$ cat config.mk
export PLATFORM = asap7
export DESIGN_NAME = ex_muldiv_stage
export DESIGN_NICKNAME = d
export VERILOG_FILES = /design/src/rtl/ex_muldiv_stage.sv
export SDC_FILE = /design/constraint.sdc
export NUM_CORES = 1
export LEC_CHECK = 0
export BUFFER_PORTS_ARGS = -buffer_cell BUFx2_ASAP7_75t_R
export CORE_AREA = 1 1 33.1 33.3
export CORNER = BC
export DETAILED_ROUTE_END_ITERATION = 6
export DIE_AREA = 0 0 34.1 34.3
export GPL_ROUTABILITY_DRIVEN = 0
export PLACE_DENSITY = 0.71
export SLEW_MARGIN = 40
export SYNTH_ARGS = -nofsm -noshare
export SYNTH_HDL_FRONTEND = slang
export SYNTH_SLANG_ARGS = --single-unit
$ cat constraint.sdc
# times in ps, capacitances in fF
create_clock -name clock -period 2500 [get_ports clock]
set_input_delay 625 -clock clock [delete_from_list [all_inputs] [get_ports clock]]
set_output_delay 625 -clock clock [all_outputs]
set_load 3 [all_outputs]
$ cat src/rtl/ex_muldiv_stage.sv
// ex_muldiv_stage: execute stage with single-cycle ALU, destination select,
// and an iterative multiply/divide unit that owns the HI/LO registers.
// MULT/MULTU/DIV stall the upstream pipeline while the unit iterates.
// Optional build macro MD_FAST_MULT_EN: MULT/MULTU use a single-cycle
// multiplier and finish at the issue edge; DIV stays iterative.

module ex_muldiv_stage #(
  parameter int MD_CYCLES = 32
) (
  input  logic        clock,
  input  logic        reset,
  input  logic        EX_Valid,
  input  logic [3:0]  EX_ALUOp,
  input  logic [31:0] EX_RS,
  input  logic [31:0] EX_RT,
  input  logic [31:0] EX_Imm,
  input  logic        EX_ALUSrc,
  input  logic        EX_RegDst,
  input  logic [4:0]  EX_RD,
  input  logic [4:0]  EX_RT_Addr,
  output logic [31:0] EX_ALUResult,
  output logic        EX_Zero,
  output logic [4:0]  EX_WriteReg,
  output logic        EX_Stall,
  output logic [31:0] EX_HI,
  output logic [31:0] EX_LO
);

  localparam logic [3:0] OP_ADD   = 4'd0;
  localparam logic [3:0] OP_SUB   = 4'd1;
  localparam logic [3:0] OP_AND   = 4'd2;
  localparam logic [3:0] OP_OR    = 4'd3;
  localparam logic [3:0] OP_XOR   = 4'd4;
  localparam logic [3:0] OP_NOR   = 4'd5;
  localparam logic [3:0] OP_SLT   = 4'd6;
  localparam logic [3:0] OP_SLTU  = 4'd7;
  localparam logic [3:0] OP_SLL   = 4'd8;
  localparam logic [3:0] OP_SRL   = 4'd9;
  localparam logic [3:0] OP_SRA   = 4'd10;
  localparam logic [3:0] OP_MULT  = 4'd11;
  localparam logic [3:0] OP_MULTU = 4'd12;
  localparam logic [3:0] OP_DIV   = 4'd13;
  localparam logic [3:0] OP_MFHI  = 4'd14;
  localparam logic [3:0] OP_MFLO  = 4'd15;

  // The counter is 5 bits; the last BUSY step happens when it reaches zero.
  localparam logic [4:0] LAST_COUNT = 5'(MD_CYCLES - 1);

  typedef enum logic [1:0] {
    IDLE,
    BUSY,
    DONE
  } md_state_e;

  md_state_e   state_q, state_d;
  logic [4:0]  count_q, count_d;
  logic [31:0] hi_q, hi_d;
  logic [31:0] lo_q, lo_d;
  logic [63:0] acc_q, acc_d;
  logic [31:0] opnd_q, opnd_d;
  logic        is_div_q, is_div_d;
  logic        neg_res_q, neg_res_d;
  logic        neg_rem_q, neg_rem_d;
  logic        div_zero_q, div_zero_d;

  logic [31:0] b_operand;
  logic [31:0] alu_result;
  logic        is_md_op;
  logic        md_start;
  logic        signed_op;
  logic [31:0] mag_a;
  logic [31:0] mag_b;
  logic [63:0] step_next;
  logic [31:0] fix_hi;
  logic [31:0] fix_lo;

`ifdef MD_FAST_MULT_EN
  logic [63:0] fast_a;
  logic [63:0] fast_b;
  logic [63:0] fast_prod;

  // Sign-extend for MULT so the low 64 bits of the product are correct for both flavours.
  always_comb begin
    fast_a    = {{32{(EX_ALUOp == OP_MULT) & EX_RS[31]}}, EX_RS};
    fast_b    = {{32{(EX_ALUOp == OP_MULT) & b_operand[31]}}, b_operand};
    fast_prod = fast_a * fast_b;
  end
`endif

  assign b_operand = EX_ALUSrc ? EX_Imm : EX_RT;
  assign is_md_op  = (EX_ALUOp == OP_MULT) || (EX_ALUOp == OP_MULTU) || (EX_ALUOp == OP_DIV);
  assign md_start  = EX_Valid && is_md_op;
  assign signed_op = (EX_ALUOp == OP_MULT) || (EX_ALUOp == OP_DIV);
  assign mag_a     = (signed_op && EX_RS[31]) ? (32'd0 - EX_RS) : EX_RS;
  assign mag_b     = (signed_op && b_operand[31]) ? (32'd0 - b_operand) : b_operand;

  // Single-cycle ALU; MD ops report zero because they never write the register file.
  always_comb begin
    alu_result = 32'd0;
    case (EX_ALUOp)
      OP_ADD:  alu_result = EX_RS + b_operand;
      OP_SUB:  alu_result = EX_RS - b_operand;
      OP_AND:  alu_result = EX_RS & b_operand;
      OP_OR:   alu_result = EX_RS | b_operand;
      OP_XOR:  alu_result = EX_RS ^ b_operand;
      OP_NOR:  alu_result = ~(EX_RS | b_operand);
      OP_SLT:  alu_result = {31'd0, $signed(EX_RS) < $signed(b_operand)};
      OP_SLTU: alu_result = {31'd0, EX_RS < b_operand};
      OP_SLL:  alu_result = EX_RT << b_operand[4:0];
      OP_SRL:  alu_result = EX_RT >> b_operand[4:0];
      OP_SRA:  alu_result = $signed(EX_RT) >>> b_operand[4:0];
      OP_MFHI: alu_result = hi_q;
      OP_MFLO: alu_result = lo_q;
      default: alu_result = 32'd0;
    endcase
  end

  // One iteration: shift-add for multiply, restoring subtract for divide.
  // Multiply keeps {partial product, remaining multiplier} in acc; divide keeps {remainder, dividend/quotient}.
  always_comb begin
    logic [32:0] mul_sum;
    logic [32:0] div_shift;
    logic [32:0] div_diff;
    mul_sum   = acc_q[0] ? ({1'b0, acc_q[63:32]} + {1'b0, opnd_q}) : {1'b0, acc_q[63:32]};
    div_shift = {acc_q[63:32], acc_q[31]};
    div_diff  = div_shift - {1'b0, opnd_q};
    step_next = {mul_sum, acc_q[31:1]};
    if (is_div_q) begin
      if (!div_diff[32]) begin
        step_next = {div_diff[31:0], acc_q[30:0], 1'b1};
      end else begin
        step_next = {div_shift[31:0], acc_q[30:0], 1'b0};
      end
    end
  end

  // Sign fix-up applied to the final step before it lands in HI/LO.
  always_comb begin
    logic [63:0] prod;
    logic [31:0] quot;
    logic [31:0] rem;
    prod   = neg_res_q ? (64'd0 - step_next) : step_next;
    quot   = neg_res_q ? (32'd0 - step_next[31:0]) : step_next[31:0];
    rem    = neg_rem_q ? (32'd0 - step_next[63:32]) : step_next[63:32];
    fix_hi = prod[63:32];
    fix_lo = prod[31:0];
    if (is_div_q) begin
      fix_hi = rem;
      fix_lo = div_zero_q ? 32'hFFFF_FFFF : quot;
    end
  end

  // Multiply/divide sequencer: latch magnitudes at issue, iterate in BUSY, retire through DONE.
  always_comb begin
    state_d    = state_q;
    count_d    = count_q;
    hi_d       = hi_q;
    lo_d       = lo_q;
    acc_d      = acc_q;
    opnd_d     = opnd_q;
    is_div_d   = is_div_q;
    neg_res_d  = neg_res_q;
    neg_rem_d  = neg_rem_q;
    div_zero_d = div_zero_q;
    case (state_q)
      IDLE: begin
        if (md_start) begin
          state_d    = BUSY;
          count_d    = LAST_COUNT;
          is_div_d   = (EX_ALUOp == OP_DIV);
          neg_res_d  = signed_op && (EX_RS[31] ^ b_operand[31]);
          neg_rem_d  = (EX_ALUOp == OP_DIV) && EX_RS[31];
          div_zero_d = (EX_ALUOp == OP_DIV) && (b_operand == 32'd0);
          acc_d      = (EX_ALUOp == OP_DIV) ? {32'd0, mag_a} : {32'd0, mag_b};
          opnd_d     = (EX_ALUOp == OP_DIV) ? mag_b : mag_a;
`ifdef MD_FAST_MULT_EN
          if (EX_ALUOp != OP_DIV) begin
            state_d = DONE;
            count_d = 5'd0;
            hi_d    = fast_prod[63:32];
            lo_d    = fast_prod[31:0];
          end
`endif
        end
      end
      BUSY: begin
        acc_d   = step_next;
        count_d = count_q - 5'd1;
        if (count_q == 5'd0) begin
          count_d = 5'd0;
          hi_d    = fix_hi;
          lo_d    = fix_lo;
          state_d = DONE;
        end
      end
      DONE: begin
        state_d = IDLE;
      end
      default: begin
        state_d = IDLE;
      end
    endcase
  end

  // Sequencer and HI/LO registers; reset discards any partial result.
  always_ff @(posedge clock or posedge reset) begin
    if (reset) begin
      state_q    <= IDLE;
      count_q    <= 5'd0;
      hi_q       <= 32'd0;
      lo_q       <= 32'd0;
      acc_q      <= 64'd0;
      opnd_q     <= 32'd0;
      is_div_q   <= 1'b0;
      neg_res_q  <= 1'b0;
      neg_rem_q  <= 1'b0;
      div_zero_q <= 1'b0;
    end else begin
      state_q    <= state_d;
      count_q    <= count_d;
      hi_q       <= hi_d;
      lo_q       <= lo_d;
      acc_q      <= acc_d;
      opnd_q     <= opnd_d;
      is_div_q   <= is_div_d;
      neg_res_q  <= neg_res_d;
      neg_rem_q  <= neg_rem_d;
      div_zero_q <= div_zero_d;
    end
  end

  assign EX_ALUResult = alu_result;
  assign EX_Zero      = (alu_result == 32'd0);
  assign EX_WriteReg  = EX_RegDst ? EX_RD : EX_RT_Addr;
  assign EX_Stall     = !reset && (((state_q == IDLE) && md_start) || (state_q == BUSY));
  assign EX_HI        = hi_q;
  assign EX_LO        = lo_q;

endmodule

==> flow_metrics.py, run 1 <==
metrics = {
    "worst_setup_path": {
        "cp.arrival_ps": 1347,
        "critPathCaptureType": "primary output",
        "ff2ff_setup_slack_ps": 1867,
        "rr_endpoint": "EX_HI[26]",
        "crit_top_cell": "OR5x1",
        "path_class": "input port to primary output",
        "cpPeakStageDelay_ps": 73,
        "cp_cell_sequence": "BUFx2, BUFx3, OA21x2, INVx2, BUFx3, AO211x2, AO32x1, AO221x1, OA211x2, OR5x1, OR3x1, OR4x1, OR5x1, OR4x1, OR5x1, OR5x1, NOR3x1, BUFx2",
        "start_kind": "input port",
        "crit_fanout": 65,
        "crit_slowest_cell": "OA21x2",
        "rr_worst_depth": 17,
        "critPathRequiredTime_ps": 1875,
        "crit-reg2reg-launch": "opnd_q[0]",
    },
    "min_path": {
        "hp-start": "div_zero_q",
        "hold_depth": 1,
        "whs_endpoint": "div_zero_q",
        "hp-class": "register to register",
    },
    "logic_synthesis": {
        "ys_warn_count": 1,
        "ys_ff_latch": 171,
        "synthArstFlopShare_pct": 100,
        "yosys.cell_types.count": 44,
        "netlist_area_um2": 459,
        "synth_top_area_share_pct": 14.1,
        "synthTopCellsByArea": "DFFASRHQNx1 14%, AO21x1 8.5%, XNOR2x2 8.0%",
        "avgSynthCellArea_um2": 0.116,
        "synthCells": 3952,
        "synth_commonest_cells": "445 x AO21x1, 358 x BUFx2, 353 x AND2x2, 250 x INVx1, 229 x XNOR2x2",
        "yosysMostFrequentCell": "AO21x1",
        "seq_area_frac_synth_pct": 14.1,
        "synth_top_area_cell": "DFFASRHQNx1",
        "ys.flop_type": "DFFASRHQNx1",
    },
    "final_layout": {
        "fillCellCount": 5405,
        "area_growth_pct": 4.17,
        "final_nets": 4152,
        "drive_gt1_share_pct": 40.4,
        "antenna-diode-count": 0,
    },
    "routing": {
        "detail-route-antenna-nets": 0,
        "drtIter0Drc": 1355,
        "detail_route.drc_violations": 0,
        "num_vias": 41900,
        "viasPerCell": 9.66,
        "finalWirelength_um": 15000,
        "wl_per_cell_um": 3.45,
        "dr.pass1.iters": 5,
    },
    "timing": {
        "clock_skew_ps": 13.5,
        "hold_violations": 0,
        "slew_headroom_pct": 41.2,
        "finalCriticalPeriod_ps": 1972,
        "whs_ps": 39.1,
        "setup_viol": 0,
        "setup_tns_ps": 0,
        "max_freq_mhz": 507,
        "maxSlewViolCount": 0,
        "period_share_pct": 78.9,
        "worstMarginPinSlew_ps": 188,
        "rsz0062_at_grt": "false",
    },
    "clock_network": {
        "cts_max_path_buffers": 2,
        "post-cts-setup-buffers": 0,
        "cts_tree": "built",
        "cts.sinks": 171,
        "clk_pin_slew_ps": 12,
        "clock-root-buffer": "BUFx8",
        "cts_hold_buf": 0,
        "post_cts_resized": 0,
        "clk_latency_ps": 70,
        "h-tree-depth": 4,
        "cts_buffers": 17,
    },
    "global_route": {
        "grt_use_m3_pct": 29.0,
        "grt_first_pass_wirelength_um": 21300,
        "grtUsagem2_pct": 33.4,
        "use_m4_pct": 6.02,
        "grt_overflow": 0,
        "grt_start_max_net_pins": 87,
        "grt_pass1_vias": 34700,
        "grt_usage_pct": 14.7,
        "top_usage_layer": "M2",
    },
    "pwr": {
        "leakage_nw": 303,
        "p_per_area_mw_per_mm2": 3560,
        "design_power_total_mw": 1.70,
        "ir_drop_uv": 1850,
    },
    "floorplanning": {
        "fp.dieH_um": 34.3,
        "die_x_um": 34.1,
        "fp.coreArea_mm2": 0.00103,
        "ioPinCount": 218,
        "rows": 119,
        "die_area_mm2": 0.00117,
        "start_util_pct": 44.6,
    },
    "placement": {
        "hpwl_um": 11700,
        "io_buffers": 217,
    },
    "run": {
        "drv_cap": 0,
    },
    "status": {
        "status": "completed",
    },
}
[layout by cell type, fill, tap and decap left out, types with 41 or more instances in the layout]
cell type,n
OAI21x1,111
INVx1,247
XOR2x2,58
AND4x1,73
DFFASRHQNx1,171
MAJx2,92
TIEHIx1,171
OA211x2,218
OR3x1,174
AO211x2,54
OA21x2,156
NOR2x1,101
AOI22x1,46
AOI211x1,41
AND2x2,353
BUFx2,217
AND3x1,188
AO21x1,445
OR4x1,57
NAND2x1,197
AO221x1,100
XNOR2x2,229
OR2x2,97
AOI21x1,83
[metal layers]
metal	vias up	routed length (µm)
M1	14400	-
M2	22800	4740
M3	4202	7100
M4	453	2610
M5	18	508
M6	0	22
M7	-	0
[cell families (layout without fill, tap and decap cells)]
logic type / after synthesis / in the layout / synth area share, %
other: 1 / 171 / 0.00954
and+or+nand+nor: 1336 / 1336 / 26.8
buffers and inverters: 625 / 547 / 8.39
xor gates and xnor gates: 288 / 288 / 10.1
AOI/OAI and AO/OA: 1434 / 1434 / 37.8
DFF: 171 / 171 / 14.1
adders and majority gates: 97 / 97 / 2.85
[power by group]
| part | leakage (nW) | switching [mW] | total [mW] | internal, mW |
|---|---|---|---|---|
| combinational | 276 | 0.657 | 1.28 | 0.623 |
| clock | 6.53 | 0.0519 | 0.119 | 0.0674 |
| sequential | 20.2 | 0.120 | 0.302 | 0.182 |
[worst max path at each step]
stage                         start  cells past startpoint  endpoint
after floorplan           EX_ALUSrc                     22   EX_Zero
after global placement    EX_ALUSrc                     18   EX_Zero
after detailed placement  EX_ALUSrc                     18   EX_Zero
after CTS                 EX_ALUSrc                     18   EX_Zero
after global routing      EX_ALUSrc                     18   EX_Zero
final                     EX_ALUSrc                     18   EX_Zero
[flip-flops by register name, indices dropped and copies added, names as in the netlist]
name,flops
EX_HI,32
EX_LO,32
acc_q,64
count_q,5
div_zero_q,1
is_div_q,1
neg_rem_q,1
neg_res_q,1
opnd_q,32
state_q,2
[through the flow]
step / instances / cell area [µm²] / setup slack, ps / util (%)
finish: 4342 / 478 / 528 / 46.4
global route: 4342 / 478 / 520 / 46.4
CTS: 4329 / 475 / 556 / 46.1
floorplan: 4122 / 466 / 705 / -
detailed placement: 4298 / 467 / 557 / 45.4
global placement: 4288 / 465 / 561 / 45.2
[final cells by class]
cell class / instances / area, µm² / share of cell area, %
tie: 171 / 7.48 / 1.57
sequential: 171 / 64.8 / 13.6
tap: 298 / 8.69 / 1.82
clock buffer: 18 / 5.48 / 1.15
timing repair buffer: 263 / 22.6 / 4.73
clock inverter: 13 / 2.11 / 0.442
multi-input combinational: 3155 / 355 / 74.4
inverter: 253 / 11.2 / 2.34
[critical path: cells and delay by family]
family / cells / cell delay, ps
buffers and inverters: 5 / 246
AND/OR/NAND/NOR: 8 / 229
AO/OA/AOI/OAI: 5 / 184
Note: power is estimated with default switching activity, not from simulation.
==> run 2: changes to the inputs <==
--- a/config.mk
+++ b/config.mk
@@ -11,7 +11,7 @@
 export DETAILED_ROUTE_END_ITERATION = 6
 export DIE_AREA = 0 0 34.1 34.3
 export GPL_ROUTABILITY_DRIVEN = 0
-export PLACE_DENSITY = 0.71
+export PLACE_DENSITY = 0.73
 export SLEW_MARGIN = 40
 export SYNTH_ARGS = -nofsm -noshare
 export SYNTH_HDL_FRONTEND = slang
==> constraint.sdc (replaced) <==
# times in ps, capacitances in fF
create_clock -name clock -period 1730 [get_ports clock]
set_input_delay 432.5 -clock clock [delete_from_list [all_inputs] [get_ports clock]]
set_output_delay 432.5 -clock clock [all_outputs]
set_load 3 [all_outputs]
==> flow_metrics.py, run 2 (synthesized netlist as in run 1, its figures left out) <==
metrics = {
    "timing": {
        "rsz0062_at_grt": "false",
        "worst_slack_ps": 109,
        "setup_tns_ps": 0,
        "whs_ps": 39.7,
        "period_share_pct": 93.7,
        "worstMarginPinSlew_ps": 198,
        "slew_headroom_pct": 38.2,
        "setup_viol": 0,
        "clock_skew_ps": 17.9,
        "hold_violations": 0,
        "max_freq_mhz": 617,
        "maxSlewViolCount": 0,
        "finalCriticalPeriod_ps": 1621,
    },
    "final_layout": {
        "antenna-diode-count": 0,
        "multi_input_area_um2": 355,
        "design_area_um2": 477,
        "drive_gt1_share_pct": 40.2,
        "layout_commonest_cell": "AO21x1",
        "area_growth_pct": 4.02,
        "seqCellArea_um2": 64.8,
        "layout_common_cells": "445 x AO21x1, 353 x AND2x2, 247 x INVx1",
        "top_register": "acc_q",
        "final_nets": 4140,
        "stdcell_count": 4331,
        "largest_reg_flops": 64,
        "fillCellCount": 5352,
        "utilization_pct": 46.4,
    },
    "placement": {
        "dpl_cell_area_um2": 467,
        "hpwl_um": 11600,
        "pre_cts_ws_ps": 129,
        "dp.cells": 4292,
        "io_buffers": 217,
    },
    "clock_network": {
        "clk_pin_slew_ps": 13,
        "post_cts_resized": 0,
        "cts.sinks": 171,
        "clock-root-buffer": "BUFx8",
        "cts_buffers": 17,
        "cts_max_path_buffers": 2,
        "post-cts-setup-buffers": 0,
        "h-tree-depth": 4,
        "clk_latency_ps": 72,
        "cts_tree": "built",
        "cts_hold_buf": 0,
    },
    "global_route": {
        "top_usage_layer": "M2",
        "grt_pass1_vias": 34500,
        "grt_start_max_net_pins": 114,
        "grtUsagem2_pct": 33.0,
        "use_m4_pct": 5.32,
        "grt_usage_pct": 14.5,
        "grt_first_pass_wirelength_um": 21100,
        "grt_overflow": 0,
        "grt_use_m3_pct": 29.6,
    },
    "routing": {
        "num_vias": 41700,
        "finalWirelength_um": 14800,
        "wl_per_cell_um": 3.43,
        "viasPerCell": 9.63,
        "drtIter0Drc": 1443,
        "detail-route-antenna-nets": 0,
        "detail_route.drc_violations": 0,
        "dr.pass1.iters": 5,
    },
    "pwr": {
        "p_per_area_mw_per_mm2": 5160,
        "ir_drop_uv": 2550,
        "design_power_total_mw": 2.46,
        "leakage_nw": 300,
    },
    "run": {
        "drv_cap": 0,
    },
    "worst_setup_path": {
        "path_class": "input port to primary output",
        "critPathRequiredTime_ps": 1298,
        "critPathCaptureType": "primary output",
        "cp.arrival_ps": 1189,
        "ff2ff_setup_slack_ps": 1066,
        "start_kind": "input port",
        "crit_fanout": 50,
    },
    "floorplanning": {
        "ioPinCount": 218,
        "die_x_um": 34.1,
        "start_util_pct": 44.6,
        "rows": 119,
        "fp.dieH_um": 34.3,
        "die_area_mm2": 0.00117,
        "fp.coreArea_mm2": 0.00103,
    },
    "min_path": {
        "hp-class": "register to register",
    },
    "status": {
        "status": "completed",
    },
}
==> run 2: path summary, 6_finish.rpt <==
check	start	end	depth (start not counted)
max in group asynchronous	reset	EX_LO[23]	4
worst min-delay path	div_zero_q	div_zero_q	1
worst min register to register	div_zero_q	div_zero_q	1
worst max-delay path	EX_ALUSrc	EX_Zero	20
min in group asynchronous	reset	EX_LO[2]	2
worst max register to register	opnd_q[0]	EX_HI[31]	17
==> run 2: layout make-up <==
| type | count | share of cell area (%) |
|---|---|---|
| clock buffer | 18 | 1.16 |
| sequential | 171 | 13.6 |
| clock inverter | 14 | 0.691 |
| timing repair buffer | 251 | 4.34 |
| tie | 171 | 1.57 |
| tap | 298 | 1.82 |
| multi-input combinational | 3155 | 74.5 |
| inverter | 253 | 2.34 |
==> run 2: report_power, final <==
part           total (mW)  leakage, nW  internal, mW  switching, mW
clock network       0.181         7.00         0.102         0.0797
logic                1.84          273         0.897          0.942
registers           0.439         20.2         0.263          0.176
==> run 2: per-layer routing <==
| layer | wire length (µm) | up-vias |
|---|---|---|
| M1 | - | 14400 |
| M2 | 4650 | 22800 |
| M3 | 7280 | 4121 |
| M4 | 2490 | 388 |
| M5 | 413 | 14 |
| M6 | 14 | 2 |
| M7 | 0 | - |
==> run 2: critical path, cell delays in order <==
cell     delay (ps)
BUFx2            50
NAND2x1          79
OA21x2           74
INVx2            90
FAx1             57
INVx1            17
FAx1             29
MAJx2            29
MAJx2            18
XNOR2x2          25
AO221x1          20
OR4x1            28
OR3x1            20
OR4x1            27
OR5x1            36
OR4x1            30
OR5x1            37
OR5x1            38
NOR3x1           11
BUFx2            18
==> run 3: changes to the inputs <==
--- a/config.mk
+++ b/config.mk
@@ -8,6 +8,7 @@
 export BUFFER_PORTS_ARGS = -buffer_cell BUFx2_ASAP7_75t_R
 export CORE_AREA = 1 1 33.1 33.3
 export CORNER = BC
+export CTS_BUF_LIST = BUFx4_ASAP7_75t_R BUFx8_ASAP7_75t_R
 export DETAILED_ROUTE_END_ITERATION = 6
 export DIE_AREA = 0 0 34.1 34.3
 export GPL_ROUTABILITY_DRIVEN = 0
==> flow_metrics.py, run 3 (synthesized netlist as in run 1, its figures left out) <==
metrics = {
    "status": {
        "status": "completed",
    },
    "final_layout": {
        "largest_reg_flops": 64,
        "area_growth_pct": 3.48,
        "drive_gt1_share_pct": 40.2,
        "antenna-diode-count": 0,
        "utilization_pct": 46.1,
        "layout_commonest_cell": "AO21x1",
        "design_area_um2": 475,
        "final_nets": 4140,
        "layout_common_cells": "445 x AO21x1, 353 x AND2x2, 247 x INVx1",
        "top_register": "acc_q",
    },
    "global_route": {
        "grt_pass1_vias": 34500,
        "grt_usage_pct": 14.5,
        "grt_first_pass_wirelength_um": 21100,
        "grt_start_max_net_pins": 114,
        "grt_overflow": 0,
    },
    "clock_network": {
        "cts.sinks": 171,
        "clk_pin_slew_ps": 16,
        "post_cts_resized": 0,
        "clk_latency_ps": 58,
        "cts_tree": "built",
        "cts_max_path_buffers": 2,
        "cts_buffers": 17,
        "h-tree-depth": 4,
        "clock-root-buffer": "BUFx8",
        "post-cts-setup-buffers": 0,
        "cts_hold_buf": 0,
    },
    "timing": {
        "worstMarginPinSlew_ps": 204,
        "hold_violations": 0,
        "period_share_pct": 93.5,
        "max_freq_mhz": 618,
        "maxSlewViolCount": 0,
        "slew_headroom_pct": 36.1,
        "whs_ps": 39.6,
        "clock_skew_ps": 9.07,
        "rsz0062_at_grt": "false",
        "setup_tns_ps": 0,
        "finalCriticalPeriod_ps": 1617,
        "setup_viol": 0,
    },
    "routing": {
        "wl_per_cell_um": 3.42,
        "drtIter0Drc": 1347,
        "finalWirelength_um": 14800,
        "num_vias": 41700,
        "detail-route-antenna-nets": 0,
        "detail_route.drc_violations": 0,
        "dr.pass1.iters": 5,
        "viasPerCell": 9.63,
    },
    "placement": {
        "hpwl_um": 11600,
        "io_buffers": 217,
        "dpl_cell_area_um2": 467,
    },
    "floorplanning": {
        "fp.dieH_um": 34.3,
        "die_x_um": 34.1,
        "die_area_mm2": 0.00117,
        "start_util_pct": 44.6,
        "fp.coreArea_mm2": 0.00103,
        "rows": 119,
        "ioPinCount": 218,
    },
    "pwr": {
        "power_frac_clock_pct": 5.1,
        "p_int_mw": 1.21,
        "p_per_area_mw_per_mm2": 5060,
        "pwr-share-comb_pct": 76.6,
        "power_frac_seq_pct": 18.2,
        "ir_drop_uv": 2550,
        "design_power_total_mw": 2.40,
        "switching_power_mw": 1.19,
        "p_sw_share_pct": 49.5,
        "leakage_nw": 297,
    },
    "worst_setup_path": {
        "critPathCaptureType": "primary output",
        "path_class": "input port to primary output",
        "ff2ff_setup_slack_ps": 1081,
        "cp.depth": 20,
        "critPathRequiredTime_ps": 1298,
        "cp_cell_sequence": "BUFx2, NAND2x1, OA21x2, INVx2, FAx1, INVx1, FAx1, MAJx2, MAJx2, XNOR2x2, AO221x1, OR4x1, OR3x1, OR4x1, OR5x1, OR4x1, OR5x1, OR5x1, NOR3x1, BUFx2",
        "start_kind": "input port",
        "crit-reg2reg-launch": "opnd_q[0]",
        "cp.arrival_ps": 1185,
        "crit_slowest_cell": "INVx2",
        "rr_endpoint": "EX_HI[31]",
        "rr_worst_depth": 17,
        "cpPeakStageDelay_ps": 91,
        "crit_family": "simple AND/OR/NAND/NOR gates",
        "critical_path_buf_inv_count": 4,
        "crit_fanout": 50,
    },
    "min_path": {
        "hp-class": "register to register",
        "whs_endpoint": "div_zero_q",
        "hp-start": "div_zero_q",
        "hold_depth": 1,
    },
    "run": {
        "drv_cap": 0,
    },
}
## run 3: worst max path at each step
stage                    to  slack [ps]       from
global route        EX_Zero          99  EX_ALUSrc
floorplan           EX_Zero         320  EX_ALUSrc
global placement    EX_Zero         137  EX_ALUSrc
finish              EX_Zero         113  EX_ALUSrc
detailed placement  EX_Zero         129  EX_ALUSrc
CTS                 EX_Zero         128  EX_ALUSrc
## run 3: power by group through the flow
stage / clock network, mW / registers [mW] / logic [mW]
detailed placement: 0 / 0.438 / 1.80
finish: 0.123 / 0.438 / 1.84
global placement: 0 / 0.437 / 1.79
CTS: 0.123 / 0.435 / 1.81
global route: 0.127 / 0.444 / 1.89
floorplan: 0 / 0.323 / 1.68
## run 3: layer usage
layer	wire length (µm)	GRT usage [%]
M2	4640	33.0
M3	7270	29.5
M4	2490	5.22
M5	418	2.75
M6	7	0
M7	0	0
## run 3: final cells by class
class                      count  area [µm²]
clock buffer                  17        2.97
clock inverter                15        3.35
fill                        5369         554
inverter                     253        11.2
multi-input combinational   3155         355
sequential                   171        64.8
tap                          298        8.69
tie                          171        7.48
timing repair buffer         251        20.7
## run 3: metrics by stage
stage / setup slack, ps / instances
after floorplan: 320 / 4122
after detailed placement: 129 / 4292
after CTS: 128 / 4324
final: 113 / 4331
after global routing: 99.3 / 4331
after global placement: 137 / 4287
## run 3: worst reg2reg max path, delay by kind of cell (launching register included)
family | cells | stage delay (ps)
AOI/OAI and AO/OA | 6 | 204
xor gates and xnor gates | 1 | 21
adders and majority gates | 1 | 22
buffers and inverters | 1 | 22
DFF | 1 | 66
and+or+nand+nor | 8 | 302
